$ cat src/rtl/alu_seq.sv
// alu_seq: handshaked ALU. It accepts one operation per start pulse while
// ready is high. Single-cycle ops register their result on the accepting
// edge. Multiply runs N shift-add iterations in the MUL state. The result and
// its z/c flags are always written together, on the same edge that raises done.
module alu_seq #(
  parameter int N       = 16,
  parameter int W_INDEX = 4
) (
  input  logic         clk,
  input  logic         rst,
  input  logic         start,
  input  logic [2:0]   alu_op,
  input  logic [N-1:0] in1,
  input  logic [N-1:0] in2,
  output logic         ready,
  output logic         done,
  output logic [N-1:0] alu_out,
  output logic         z,
  output logic         c
);

  localparam int CW = $clog2(N + 1);

  typedef enum logic {S_IDLE, S_MUL} state_t;

  state_t           r_state;
  state_t           w_next;
  logic [2*N-1:0]   r_acc;
  logic [2*N-1:0]   r_mcand;
  logic [N-1:0]     r_mplier;
  logic [CW-1:0]    r_cnt;
  logic [N-1:0]     r_out;
  logic             r_z;
  logic             r_c;
  logic             r_done;

  logic             w_accept;
  logic             w_mul_start;
  logic             w_mul_last;
  logic [2*N-1:0]   w_acc_next;
  logic [N-1:0]     w_res;
  logic             w_carry;

  assign ready       = (r_state == S_IDLE);
  assign w_accept    = ready && start;
  assign w_mul_start = w_accept && (alu_op == 3'd2);
  // The iteration that brings the counter to N is the last one.
  assign w_mul_last  = (r_state == S_MUL) && (r_cnt == CW'(N - 1));
  assign w_acc_next  = r_acc + (r_mplier[0] ? r_mcand : '0);

  assign alu_out = r_out;
  assign z       = r_z;
  assign c       = r_c;
  assign done    = r_done;

  // Single-cycle result and carry/borrow for every op except multiply
  always_comb begin
    w_res   = '0;
    w_carry = 1'b0;
    case (alu_op)
      3'd0:    {w_carry, w_res} = {1'b0, in1} + {1'b0, in2};
      3'd1: begin
        w_res   = in1 - in2;
        w_carry = (in1 < in2);
      end
      3'd3:    w_res = in1 << W_INDEX;
      3'd4:    w_res = in1 >> W_INDEX;
      3'd5:    w_res = in1 & in2;
      3'd6:    w_res = in1 | in2;
      3'd7:    w_res = in1 ^ in2;
      default: w_res = '0;
    endcase
  end

  // Next-state logic: enter MUL on an accepted multiply, leave after N iterations
  always_comb begin
    w_next = r_state;
    case (r_state)
      S_IDLE:  if (w_mul_start) w_next = S_MUL;
      S_MUL:   if (w_mul_last)  w_next = S_IDLE;
      default: w_next = S_IDLE;
    endcase
  end

  // State register
  always_ff @(posedge clk or posedge rst) begin
    if (rst) r_state <= S_IDLE;
    else     r_state <= w_next;
  end

  // Datapath: operand capture, shift-add iterations, and the result/flag/done update
  always_ff @(posedge clk or posedge rst) begin
    if (rst) begin
      r_acc    <= '0;
      r_mcand  <= '0;
      r_mplier <= '0;
      r_cnt    <= '0;
      r_out    <= '0;
      r_z      <= 1'b1;
      r_c      <= 1'b0;
      r_done   <= 1'b0;
    end else begin
      r_done <= 1'b0;
      if (r_state == S_IDLE) begin
        if (w_mul_start) begin
          r_acc    <= '0;
          r_mcand  <= {{N{1'b0}}, in1};
          r_mplier <= in2;
          r_cnt    <= '0;
        end else if (w_accept) begin
          r_out  <= w_res;
          r_z    <= (w_res == '0);
          r_c    <= w_carry;
          r_done <= 1'b1;
        end
      end else begin
        r_acc    <= w_acc_next;
        r_mcand  <= r_mcand << 1;
        r_mplier <= r_mplier >> 1;
        r_cnt    <= r_cnt + CW'(1);
        if (w_mul_last) begin
          r_out  <= w_acc_next[N-1:0];
          r_z    <= (w_acc_next[N-1:0] == '0);
          r_c    <= |w_acc_next[2*N-1:N];
          r_done <= 1'b1;
        end
      end
    end
  end

endmodule

$ cat config.mk
export PLATFORM = asap7
export DESIGN_NAME = alu_seq
export DESIGN_NICKNAME = d
export VERILOG_FILES = /design/src/rtl/alu_seq.sv
export SDC_FILE = /design/constraint.sdc
export NUM_CORES = 1
export LEC_CHECK = 0
export BUFFER_PORTS_ARGS = -buffer_cell BUFx2_ASAP7_75t_R
export CORE_MARGIN = 1.5
export CORE_UTILIZATION = 44
export CORNER = TC
export CTS_CLUSTER_DIAMETER = 30
export CTS_CLUSTER_SIZE = 8
export DETAILED_ROUTE_END_ITERATION = 8
export GPL_TIMING_DRIVEN = 1
export SYNTH_ARGS = -nofsm -noshare
export SYNTH_HDL_FRONTEND = slang
export SYNTH_SLANG_ARGS = --single-unit
$ cat constraint.sdc
# times in ps, capacitances in fF
create_clock -name clk -period 593 [get_ports clk]
set_input_delay 59.3 -clock clk [delete_from_list [all_inputs] [get_ports clk]]
set_output_delay 59.3 -clock clk [all_outputs]
set_load 2 [all_outputs]
==> run_results.csv, run 1 <==
group,metric,value,unit
run_status,status,"finished clean",
global_route,grt_max_degree,84,
detailed_routing,drt_pass1_iterations,4,
layout,diodes,0,
global_route,grtUsagem3,0.191,
clocking,clock_path_buffers,2,
placement,dp_cells,1590,
floorplanning,row_count,73,
clocking,htree_num_levels,3,
detailed_routing,wl_per_cell,2.72,um
floorplanning,dieArea,524,um2
power,leakagePower,129,nW
yosys,synth_cell_type_count,44,
setup_path,worstPathArrival,587,ps
yosys,synth_area,174,um2
placement,dp_hpwl,3320,um
detailed_routing,drc,0,
yosys,synth_commonest_cells,"110 x BUFx2, 107 x AO21x1, 105 x DFFASRHQNx1",
floorplanning,io-pin-count,58,
layout,fin_util,0.465,
setup_path,path_class,"flop to flop",
sta,finalCritPeriodShare,0.872,
global_route,grt_pass1_wl,6640,um
clocking,cts-root-buf,"BUFx4",
global_route,busiest_layer,"M2",
sta,fmax,1.93,GHz
clocking,cts_num_sinks,105,
flow_run,drv_cap,0,
yosys,yosys-top-cells-area,"DFFASRHQNx1 23%, XNOR2x2 6.3%, AO21x1 5.4%",
detailed_routing,drt_iter0_drc,371,
placement,dp_slack,92.1,ps
sta,setup_violations,0,
floorplanning,die_w,22.9,um
global_route,overflow,0,
placement,numPortBuffers,57,
layout,drive_above_1_share,0.382,
global_route,grt_util_m2,0.249,
layout,nNetsFinal,1496,
sta,max-slew-margin-rel,0.435,
setup_path,start_kind,"flop",
sta,timing.hold.ws,10.1,ps
sta,clock_skew,6.63,ps
yosys,yosysTopAreaCell,"DFFASRHQNx1",
yosys,ys_async_sr_fraction,1.00,
sta,finalSetupTns,0,ps
setup_path,worstPathMaxFanout,31,
sta,min_period,517,ps
clocking,cts-buffers-inserted,9,
layout,instances_no_fill,1607,
sta,hold_violations,0,
setup_path,cp_slowest_cell,"DFFASRHQNx1",
yosys,seq_area_frac_synth,0.229,
power,vdd_drop_max,4.23,mV
power,p_total,2.20,mW
yosys,post-synth-top-count-cell,"BUFx2",
clocking,cts_resized,0,
sta,worstMarginPinSlew,181,ps
floorplanning,die_h,22.9,um
power,powerDensity,12100,mW/mm2
layout,area_delta_synth_final,4.55,%
setup_path,r2r_cells,12,
placement,gp_congestion,0.593,
yosys,yosysWarnings,1,
yosys,synth_top_area_share,0.229,
yosys,ys.flop_type,"DFFASRHQNx1",
sta,fin_ws,76.2,ps
global_route,gr-usage-all-layers,0.0985,
yosys,synth_cells,1389,
detailed_routing,vias,13600,
floorplanning,core,392,um2
clocking,clk_latency,76,ps
global_route,grt_pass1_vias,11700,
setup_path,cp_data_required_time,664,ps
setup_path,slowest_delay,81,ps
setup_path,end_kind,"flop",
layout,final_area,182,um2
sta,slew_violations,0,
placement,placed_cell_area,179,um2
hold_path,hp-class,"input port to async pin",
detailed_routing,final_antenna_net_count,0,
sta,grt_setup_unrepaired,"no",
clocking,clk_pin_slew,38,ps
detailed_routing,viasPerCell,8.48,
floorplanning,start_util,0.445,
yosys,synth.avg_cell_area,0.125,um2
clocking,cts_setup_buffers,0,
global_route,grtUsagem4,0.0212,
yosys,ys_ff_latch,105,
setup_path,path_cells,"BUFx6f > BUFx6f > NOR2x1 > AND2x2 > AO32x1 > AND4x1 > AO221x1 > AO21x1 > AO221x1 > XNOR2x2 > OR3x1 > OA31x2",
detailed_routing,wl,4370,um
clocking,cts_tree,"built",
cells in the final DEF (no fill, tap or decap), drive strengths merged, types with 67 or more instances in the layout:
cell type,count
AO21,107
DFFASRHQN,105
TIEHI,105
INV,104
AND2,85
BUF,83
OA211,77
AND3,76
OR2,70
XNOR2,70
NOR2,67
worst max-delay path, delay by kind of cell (launching register included):
kind | cells | cell delay, ps
AO/OA/AOI/OAI | 5 | 167
XOR/XNOR | 1 | 37
buffers and inverters | 2 | 81
flip-flops | 1 | 81
AND/OR/NAND/NOR | 4 | 132
state kept, by name, summed over array words and instances (netlist names):
| signal | count |
|---|---|
| done | 1 |
| r_cnt | 5 |
| c | 1 |
| r_state | 1 |
| r_mplier | 16 |
| alu_out | 16 |
| r_mcand | 32 |
| r_acc | 32 |
| z | 1 |
kinds of logic (layout without fill, tap and decap cells):
group                    Yosys count  in the layout  share of synthesized area
AND/OR/NAND/NOR                  451            451                      0.233
AO/OA/AOI/OAI                    445            445                      0.314
buffers and inverters            224            192                     0.0809
XOR/XNOR                         121            121                      0.112
flip-flops                       105            105                      0.229
adder cells (fa/ha/maj)           42             42                     0.0325
other                              1            105                   0.000251
what timing repair did:
item                                    CTS  global route
endpoints found under the hold margin     7             0
endpoints found under the setup margin    0             0
hold buffers                              1             0
power breakdown:
| group | internal [mW] | total, mW | switching [mW] |
|---|---|---|---|
| logic | 0.772 | 1.55 | 0.783 |
| clock network | 0.0381 | 0.126 | 0.0881 |
| registers | 0.349 | 0.521 | 0.172 |
final timing paths:
path | startpoint | to | slack (ps)
worst max-delay path | r_mplier[0] | c | 76
worst min-delay path | rst | r_mplier[9] | 10
worst max register to register | r_mplier[0] | c | 76
worst min register to register | r_mplier[1] | r_mplier[0] | 48
max in group asynchronous | rst | z | 446
min in group clk | in2[15] | r_mplier[15] | 14
routing by layer:
| layer | up-vias | part of all wire | routed length (um) |
|---|---|---|---|
| M4 | 76 | 0.088 | 386 |
| M5 | 0 | 0.022 | 96 |
| M6 | 0 | 0 | 0 |
| M3 | 791 | 0.47 | 2070 |
| M1 | 4948 | - | - |
| M7 | - | 0 | 0 |
| M2 | 7808 | 0.42 | 1820 |
final cells by class:
cell class / count / area (um2)
Inverter: 102 / 4.52
Tap cell: 146 / 4.26
Multi-Input combinational cell: 1059 / 120
Sequential cell: 105 / 39.8
Tie cell: 105 / 4.59
Clock buffer: 9 / 0.919
Fill cell: 2117 / 210
Timing Repair Buffer: 74 / 5.92
Clock inverter: 7 / 1.85
No activity file was read; power rests on OpenSTA's default activity.
==> inputs of run 2 (changes only) <==
--- a/config.mk
+++ b/config.mk
@@ -6,13 +6,14 @@
 export NUM_CORES = 1
 export LEC_CHECK = 0
 export BUFFER_PORTS_ARGS = -buffer_cell BUFx2_ASAP7_75t_R
-export CORE_MARGIN = 1.5
+export CORE_MARGIN = 2.5
 export CORE_UTILIZATION = 44
 export CORNER = TC
 export CTS_CLUSTER_DIAMETER = 30
 export CTS_CLUSTER_SIZE = 8
 export DETAILED_ROUTE_END_ITERATION = 8
 export GPL_TIMING_DRIVEN = 1
+export PLACE_DENSITY = 0.67
 export SYNTH_ARGS = -nofsm -noshare
 export SYNTH_HDL_FRONTEND = slang
 export SYNTH_SLANG_ARGS = --single-unit
==> run_results.csv, run 2 (synthesized netlist as in run 1, its figures left out) <==
group,metric,value,unit
placement,gp_congestion,0.614,
setup_path,r2r_cells,11,
global_route,grt_pass1_wl,6540,um
sta,hold_violations,0,
detailed_routing,drt_iter0_drc,433,
floorplanning,row_count,72,
power,powerDensity,12100,mW/mm2
floorplanning,die_h,24.9,um
sta,worstMarginPinSlew,231,ps
sta,finalCritPeriodShare,0.855,
setup_path,cp_slowest_cell,"DFFASRHQNx1",
power,p_total,2.19,mW
detailed_routing,viasPerCell,8.43,
clocking,cts_num_sinks,105,
sta,clock_skew,8.75,ps
setup_path,path_class,"flop to flop",
setup_path,slowest_delay,67,ps
global_route,grt_pass1_vias,11900,
layout,nNetsFinal,1495,
clocking,cts-buffers-inserted,9,
power,power.share.sequential,0.236,
sta,finalSetupTns,0,ps
power,intPower,1.16,mW
layout,layout_common_cells,"107 x AO21x1, 105 x DFFASRHQNx1, 105 x TIEHIx1, 100 x INVx1, 85 x AND2x2",
detailed_routing,drt_pass1_iterations,4,
setup_path,path_cells,"BUFx10 > NOR2x1 > XNOR2x2 > AO32x1 > AND4x1 > AO221x1 > AO21x1 > XOR2x2 > OR4x1 > OR3x1 > OA31x2",
layout,diodes,0,
power,p_comb_frac,0.706,
setup_path,worstPathMaxFanout,68,
placement,dp_hpwl,3210,um
detailed_routing,wl_m4,481,um
sta,setup_violations,0,
clocking,cts_setup_buffers,0,
sta,max-slew-margin-rel,0.277,
setup_path,cp_data_required_time,664,ps
sta,fmax,1.97,GHz
power,p_sw,1.03,mW
global_route,grt_max_degree,90,
detailed_routing,final_antenna_net_count,0,
detailed_routing,drc,0,
floorplanning,dieArea,620,um2
global_route,overflow,0,
floorplanning,start_util,0.452,
power,clock_power_share,0.057,
setup_path,cp_num_cells,11,
clocking,cts-root-buf,"BUFx4",
clocking,htree_num_levels,3,
clocking,clk_latency,76,ps
sta,timing.hold.ws,10.9,ps
global_route,gr-usage-all-layers,0.0810,
layout,drive_above_1_share,0.382,
run_status,status,"finished clean",
setup_path,crit_end,"c",
clocking,cts_resized,0,
layout,final_common_cell,"AO21x1",
placement,numPortBuffers,57,
flow_run,drv_cap,0,
detailed_routing,wl_m2,1640,um
clocking,cts_hold_buf,0,
power,switching_share,0.471,
placement,dp_cells,1588,
clocking,clk_pin_slew,39,ps
setup_path,worstPathArrival,578,ps
sta,grt_setup_unrepaired,"no",
setup_path,end_kind,"flop",
hold_path,hp-class,"input port to flop",
placement,placed_cell_area,179,um2
detailed_routing,wl,4270,um
sta,min_period,507,ps
power,leakagePower,129,nW
layout,instances_no_fill,1604,
setup_path,timing.rr.start,"r_mplier[0]",
detailed_routing,vias,13500,
power,vdd_drop_max,4.31,mV
clocking,clock_path_buffers,2,
detailed_routing,wl_per_cell,2.66,um
setup_path,critPathBufInv,1,
floorplanning,io-pin-count,58,
layout,final_area,182,um2
detailed_routing,dr_wl_m3,2040,um
setup_path,reg2reg_slack,86,ps
setup_path,critical-path-top-delay-family,"compound AO/OA/AOI/OAI gates",
floorplanning,core,385,um2
sta,slew_violations,0,
floorplanning,die_w,24.9,um
setup_path,startpoint,"r_mplier[0]",
setup_path,r2r-end,"c",
setup_path,start_kind,"flop",
layout,reg_top3,"r_acc x32, r_mcand x32",
layout,area_delta_synth_final,4.28,%
clocking,cts_tree,"built",
## run 2: layout make-up
cell class | instances | area [um2]
repair buffers | 73 | 5.85
clock inverters | 7 | 1.50
multi-input cells | 1059 | 120
fillers | 2018 | 204
flip-flops and latches | 105 | 39.8
inverters | 102 | 4.52
tie cells | 105 | 4.59
well taps | 144 | 4.20
clock buffers | 9 | 0.919
## run 2: worst min-delay path by stage
stage	startpoint	end	slack, ps	depth (start not counted)
floorplan	r_mplier[1]	r_mplier[0]	54	1
global placement	r_mplier[10]	r_mplier[9]	56	1
detailed placement	r_mplier[3]	r_mplier[2]	56	1
CTS	in1[0]	r_mcand[0]	9	3
global route	in1[0]	r_mcand[0]	7	3
finish	in1[0]	r_mcand[0]	11	3
## run 2: routing by layer
layer | share of wire | global-route usage
M2 | 0.38 | 0.197
M4 | 0.11 | 0.0243
M5 | 0.026 | 0.0152
M6 | 0 | 0
M3 | 0.48 | 0.157
M7 | 0 | 0
## run 2: power groups by stage
stage	logic (mW)	clock network [mW]	registers, mW
after detailed placement	1.54	0	0.524
after global placement	1.53	0	0.523
final	1.55	0.125	0.518
after floorplan	1.50	0	0.421
after global routing	1.61	0.133	0.528
after CTS	1.54	0.127	0.517
## run 2: per-stage QoR
stage | utilization | setup WS [ps]
after global placement | 0.465 | 117
after floorplan | - | 133
after CTS | 0.471 | 107
after global routing | 0.471 | 74.6
final | 0.471 | 86.0
after detailed placement | 0.465 | 115
## run 2: worst reg2reg max path, stage delays in order, from the launching register on
cell and delay [ps]:
DFFASRHQNx1 67, BUFx10 38, NOR2x1 73, XNOR2x2 46, AO32x1 49, AND4x1 38
AO221x1 39, AO21x1 30, XOR2x2 30, OR4x1 36, OR3x1 32, OA31x2 25
==> inputs of run 3 (changes only) <==
--- a/config.mk
+++ b/config.mk
@@ -6,6 +6,8 @@
 export NUM_CORES = 1
 export LEC_CHECK = 0
 export BUFFER_PORTS_ARGS = -buffer_cell BUFx2_ASAP7_75t_R
+export CELL_PAD_IN_SITES_DETAIL_PLACEMENT = 0
+export CELL_PAD_IN_SITES_GLOBAL_PLACEMENT = 1
 export CORE_MARGIN = 2.5
 export CORE_UTILIZATION = 44
 export CORNER = TC
@@ -13,7 +15,9 @@
 export CTS_CLUSTER_SIZE = 8
 export DETAILED_ROUTE_END_ITERATION = 8
 export GPL_TIMING_DRIVEN = 1
-export PLACE_DENSITY = 0.67
+export PLACE_DENSITY = 0.79
+export REMOVE_ABC_BUFFERS = 1
+export SLEW_MARGIN = 40
 export SYNTH_ARGS = -nofsm -noshare
 export SYNTH_HDL_FRONTEND = slang
 export SYNTH_SLANG_ARGS = --single-unit
==> run_results.csv, run 3 (synthesized netlist as in run 1, its figures left out) <==
group,metric,value,unit
run_status,status,"finished clean",
layout,layout_common_cells,"107 x AO21x1, 105 x DFFASRHQNx1, 105 x TIEHIx1, 100 x INVx1, 85 x AND2x2",
power,leakagePower,130,nW
layout,drive_above_1_share,0.384,
placement,numPortBuffers,57,
detailed_routing,wl_m2,1660,um
floorplanning,start_util,0.452,
detailed_routing,wl_m4,368,um
sta,min_period,507,ps
power,powerDensity,12000,mW/mm2
setup_path,critical-path-top-delay-family,"compound AO/OA/AOI/OAI gates",
setup_path,cp_slowest_cell,"DFFASRHQNx1",
sta,worstMarginPinSlew,177,ps
detailed_routing,dr_wl_m3,2100,um
detailed_routing,wl,4190,um
sta,finalCritPeriodShare,0.854,
placement,dp_hpwl,3190,um
clocking,cts-buffers-inserted,9,
clocking,clk_latency,73,ps
floorplanning,core,385,um2
global_route,grt_max_degree,56,
setup_path,worstPathArrival,577,ps
floorplanning,dieArea,620,um2
floorplanning,die_h,24.9,um
detailed_routing,drt_pass1_iterations,5,
clocking,cts-root-buf,"BUFx4",
clocking,htree_num_levels,3,
sta,clock_skew,7.78,ps
setup_path,start_kind,"flop",
setup_path,path_cells,"BUFx6f > NOR2x1 > XNOR2x2 > AO32x1 > AND4x1 > AO221x1 > AO21x1 > XOR2x2 > OR4x1 > OR3x1 > OA31x2",
global_route,gr-usage-all-layers,0.0788,
clocking,clk_pin_slew,36,ps
detailed_routing,drc,0,
layout,final_area,182,um2
detailed_routing,wl_per_cell,2.60,um
floorplanning,io-pin-count,58,
placement,gp_congestion,0.578,
setup_path,critPathBufInv,1,
sta,max-slew-margin-rel,0.446,
placement,placed_cell_area,179,um2
layout,nNetsFinal,1501,
setup_path,end_kind,"flop",
layout,diodes,0,
detailed_routing,vias,13400,
sta,slew_violations,0,
detailed_routing,drt_iter0_drc,418,
global_route,grt_pass1_wl,6390,um
global_route,grt_pass1_vias,11700,
sta,grt_setup_unrepaired,"no",
hold_path,hp-class,"input port to async pin",
layout,reg_top3,"r_acc x32, r_mcand x32",
sta,fmax,1.97,GHz
detailed_routing,viasPerCell,8.30,
layout,final_common_cell,"AO21x1",
layout,area_delta_synth_final,4.67,%
global_route,overflow,0,
setup_path,slowest_delay,96,ps
detailed_routing,final_antenna_net_count,0,
clocking,cts_tree,"built",
clocking,clock_path_buffers,2,
clocking,cts_num_sinks,105,
setup_path,path_class,"flop to flop",
sta,setup_violations,0,
floorplanning,die_w,24.9,um
sta,finalSetupTns,0,ps
flow_run,drv_cap,0,
sta,hold_violations,0,
setup_path,worstPathMaxFanout,28,
floorplanning,row_count,72,
setup_path,cp_data_required_time,663,ps
power,vdd_drop_max,4.12,mV
-- run 3: through the flow --
step	hold slack (ps)	utilization	power [mW]	instances	worst slack, ps
after floorplan	54.4	-	1.86	1371	-411
after global placement	55.1	0.465	2.05	1589	108
after detailed placement	56.0	0.465	2.06	1589	104
after CTS	9.86	0.471	2.18	1605	97.6
after global routing	3.62	0.473	2.27	1610	78.3
final	8.01	0.473	2.18	1610	86.4
-- run 3: layout make-up --
cell class | instances | area, um2
clock buffer | 9 | 0.919
clock inverter | 7 | 1.33
fill | 2034 | 203
inverter | 102 | 4.52
multi-input combinational | 1059 | 120
sequential | 105 | 39.8
tap | 144 | 4.20
tie | 105 | 4.59
timing repair buffer | 79 | 6.71
-- run 3: repair_timing --
item | CTS | global route
endpoints found under the hold margin | 0 | 14
resized for setup | 0 | 0
setup buffers | 0 | 0
hold buffers | 0 | 1
-- run 3: path summary, 6_finish.rpt --
kind / start / endpoint / slack, ps / depth (start not counted)
worst max-delay path: r_mplier[0] / c / 86 / 11
worst min-delay path: rst / r_mcand[24] / 8 / 3
worst max register to register: r_mplier[0] / c / 86 / 11
worst min register to register: r_mplier[2] / r_mplier[1] / 50 / 1
max in group asynchronous: rst / r_acc[14] / 457 / 5
min in group clk: in2[15] / r_mplier[15] / 13 / 3
-- run 3: worst register-to-register path, delay by kind of cell, from the launching register on --
| family | cells | stage delay, ps |
|---|---|---|
| and+or+nand+nor | 4 | 145 |
| AOI/OAI and AO/OA | 4 | 143 |
| DFF | 1 | 96 |
| xor gates and xnor gates | 2 | 75 |
| buffers and inverters | 1 | 45 |
-- run 3: report_power, final --
part	total [mW]	switching [mW]	internal, mW
Sequential	0.521	0.172	0.349
Combinational	1.54	0.768	0.772
Clock	0.119	0.0835	0.0356
-- run 3: per-layer routing --
metal,vias up,part of all wire,GRT usage
M3,748,0.50,0.162
M7,-,0,0
M1,4958,-,-
M6,0,0,0
M4,59,0.088,0.0177
M2,7602,0.40,0.190
M5,0,0.014,0.0109
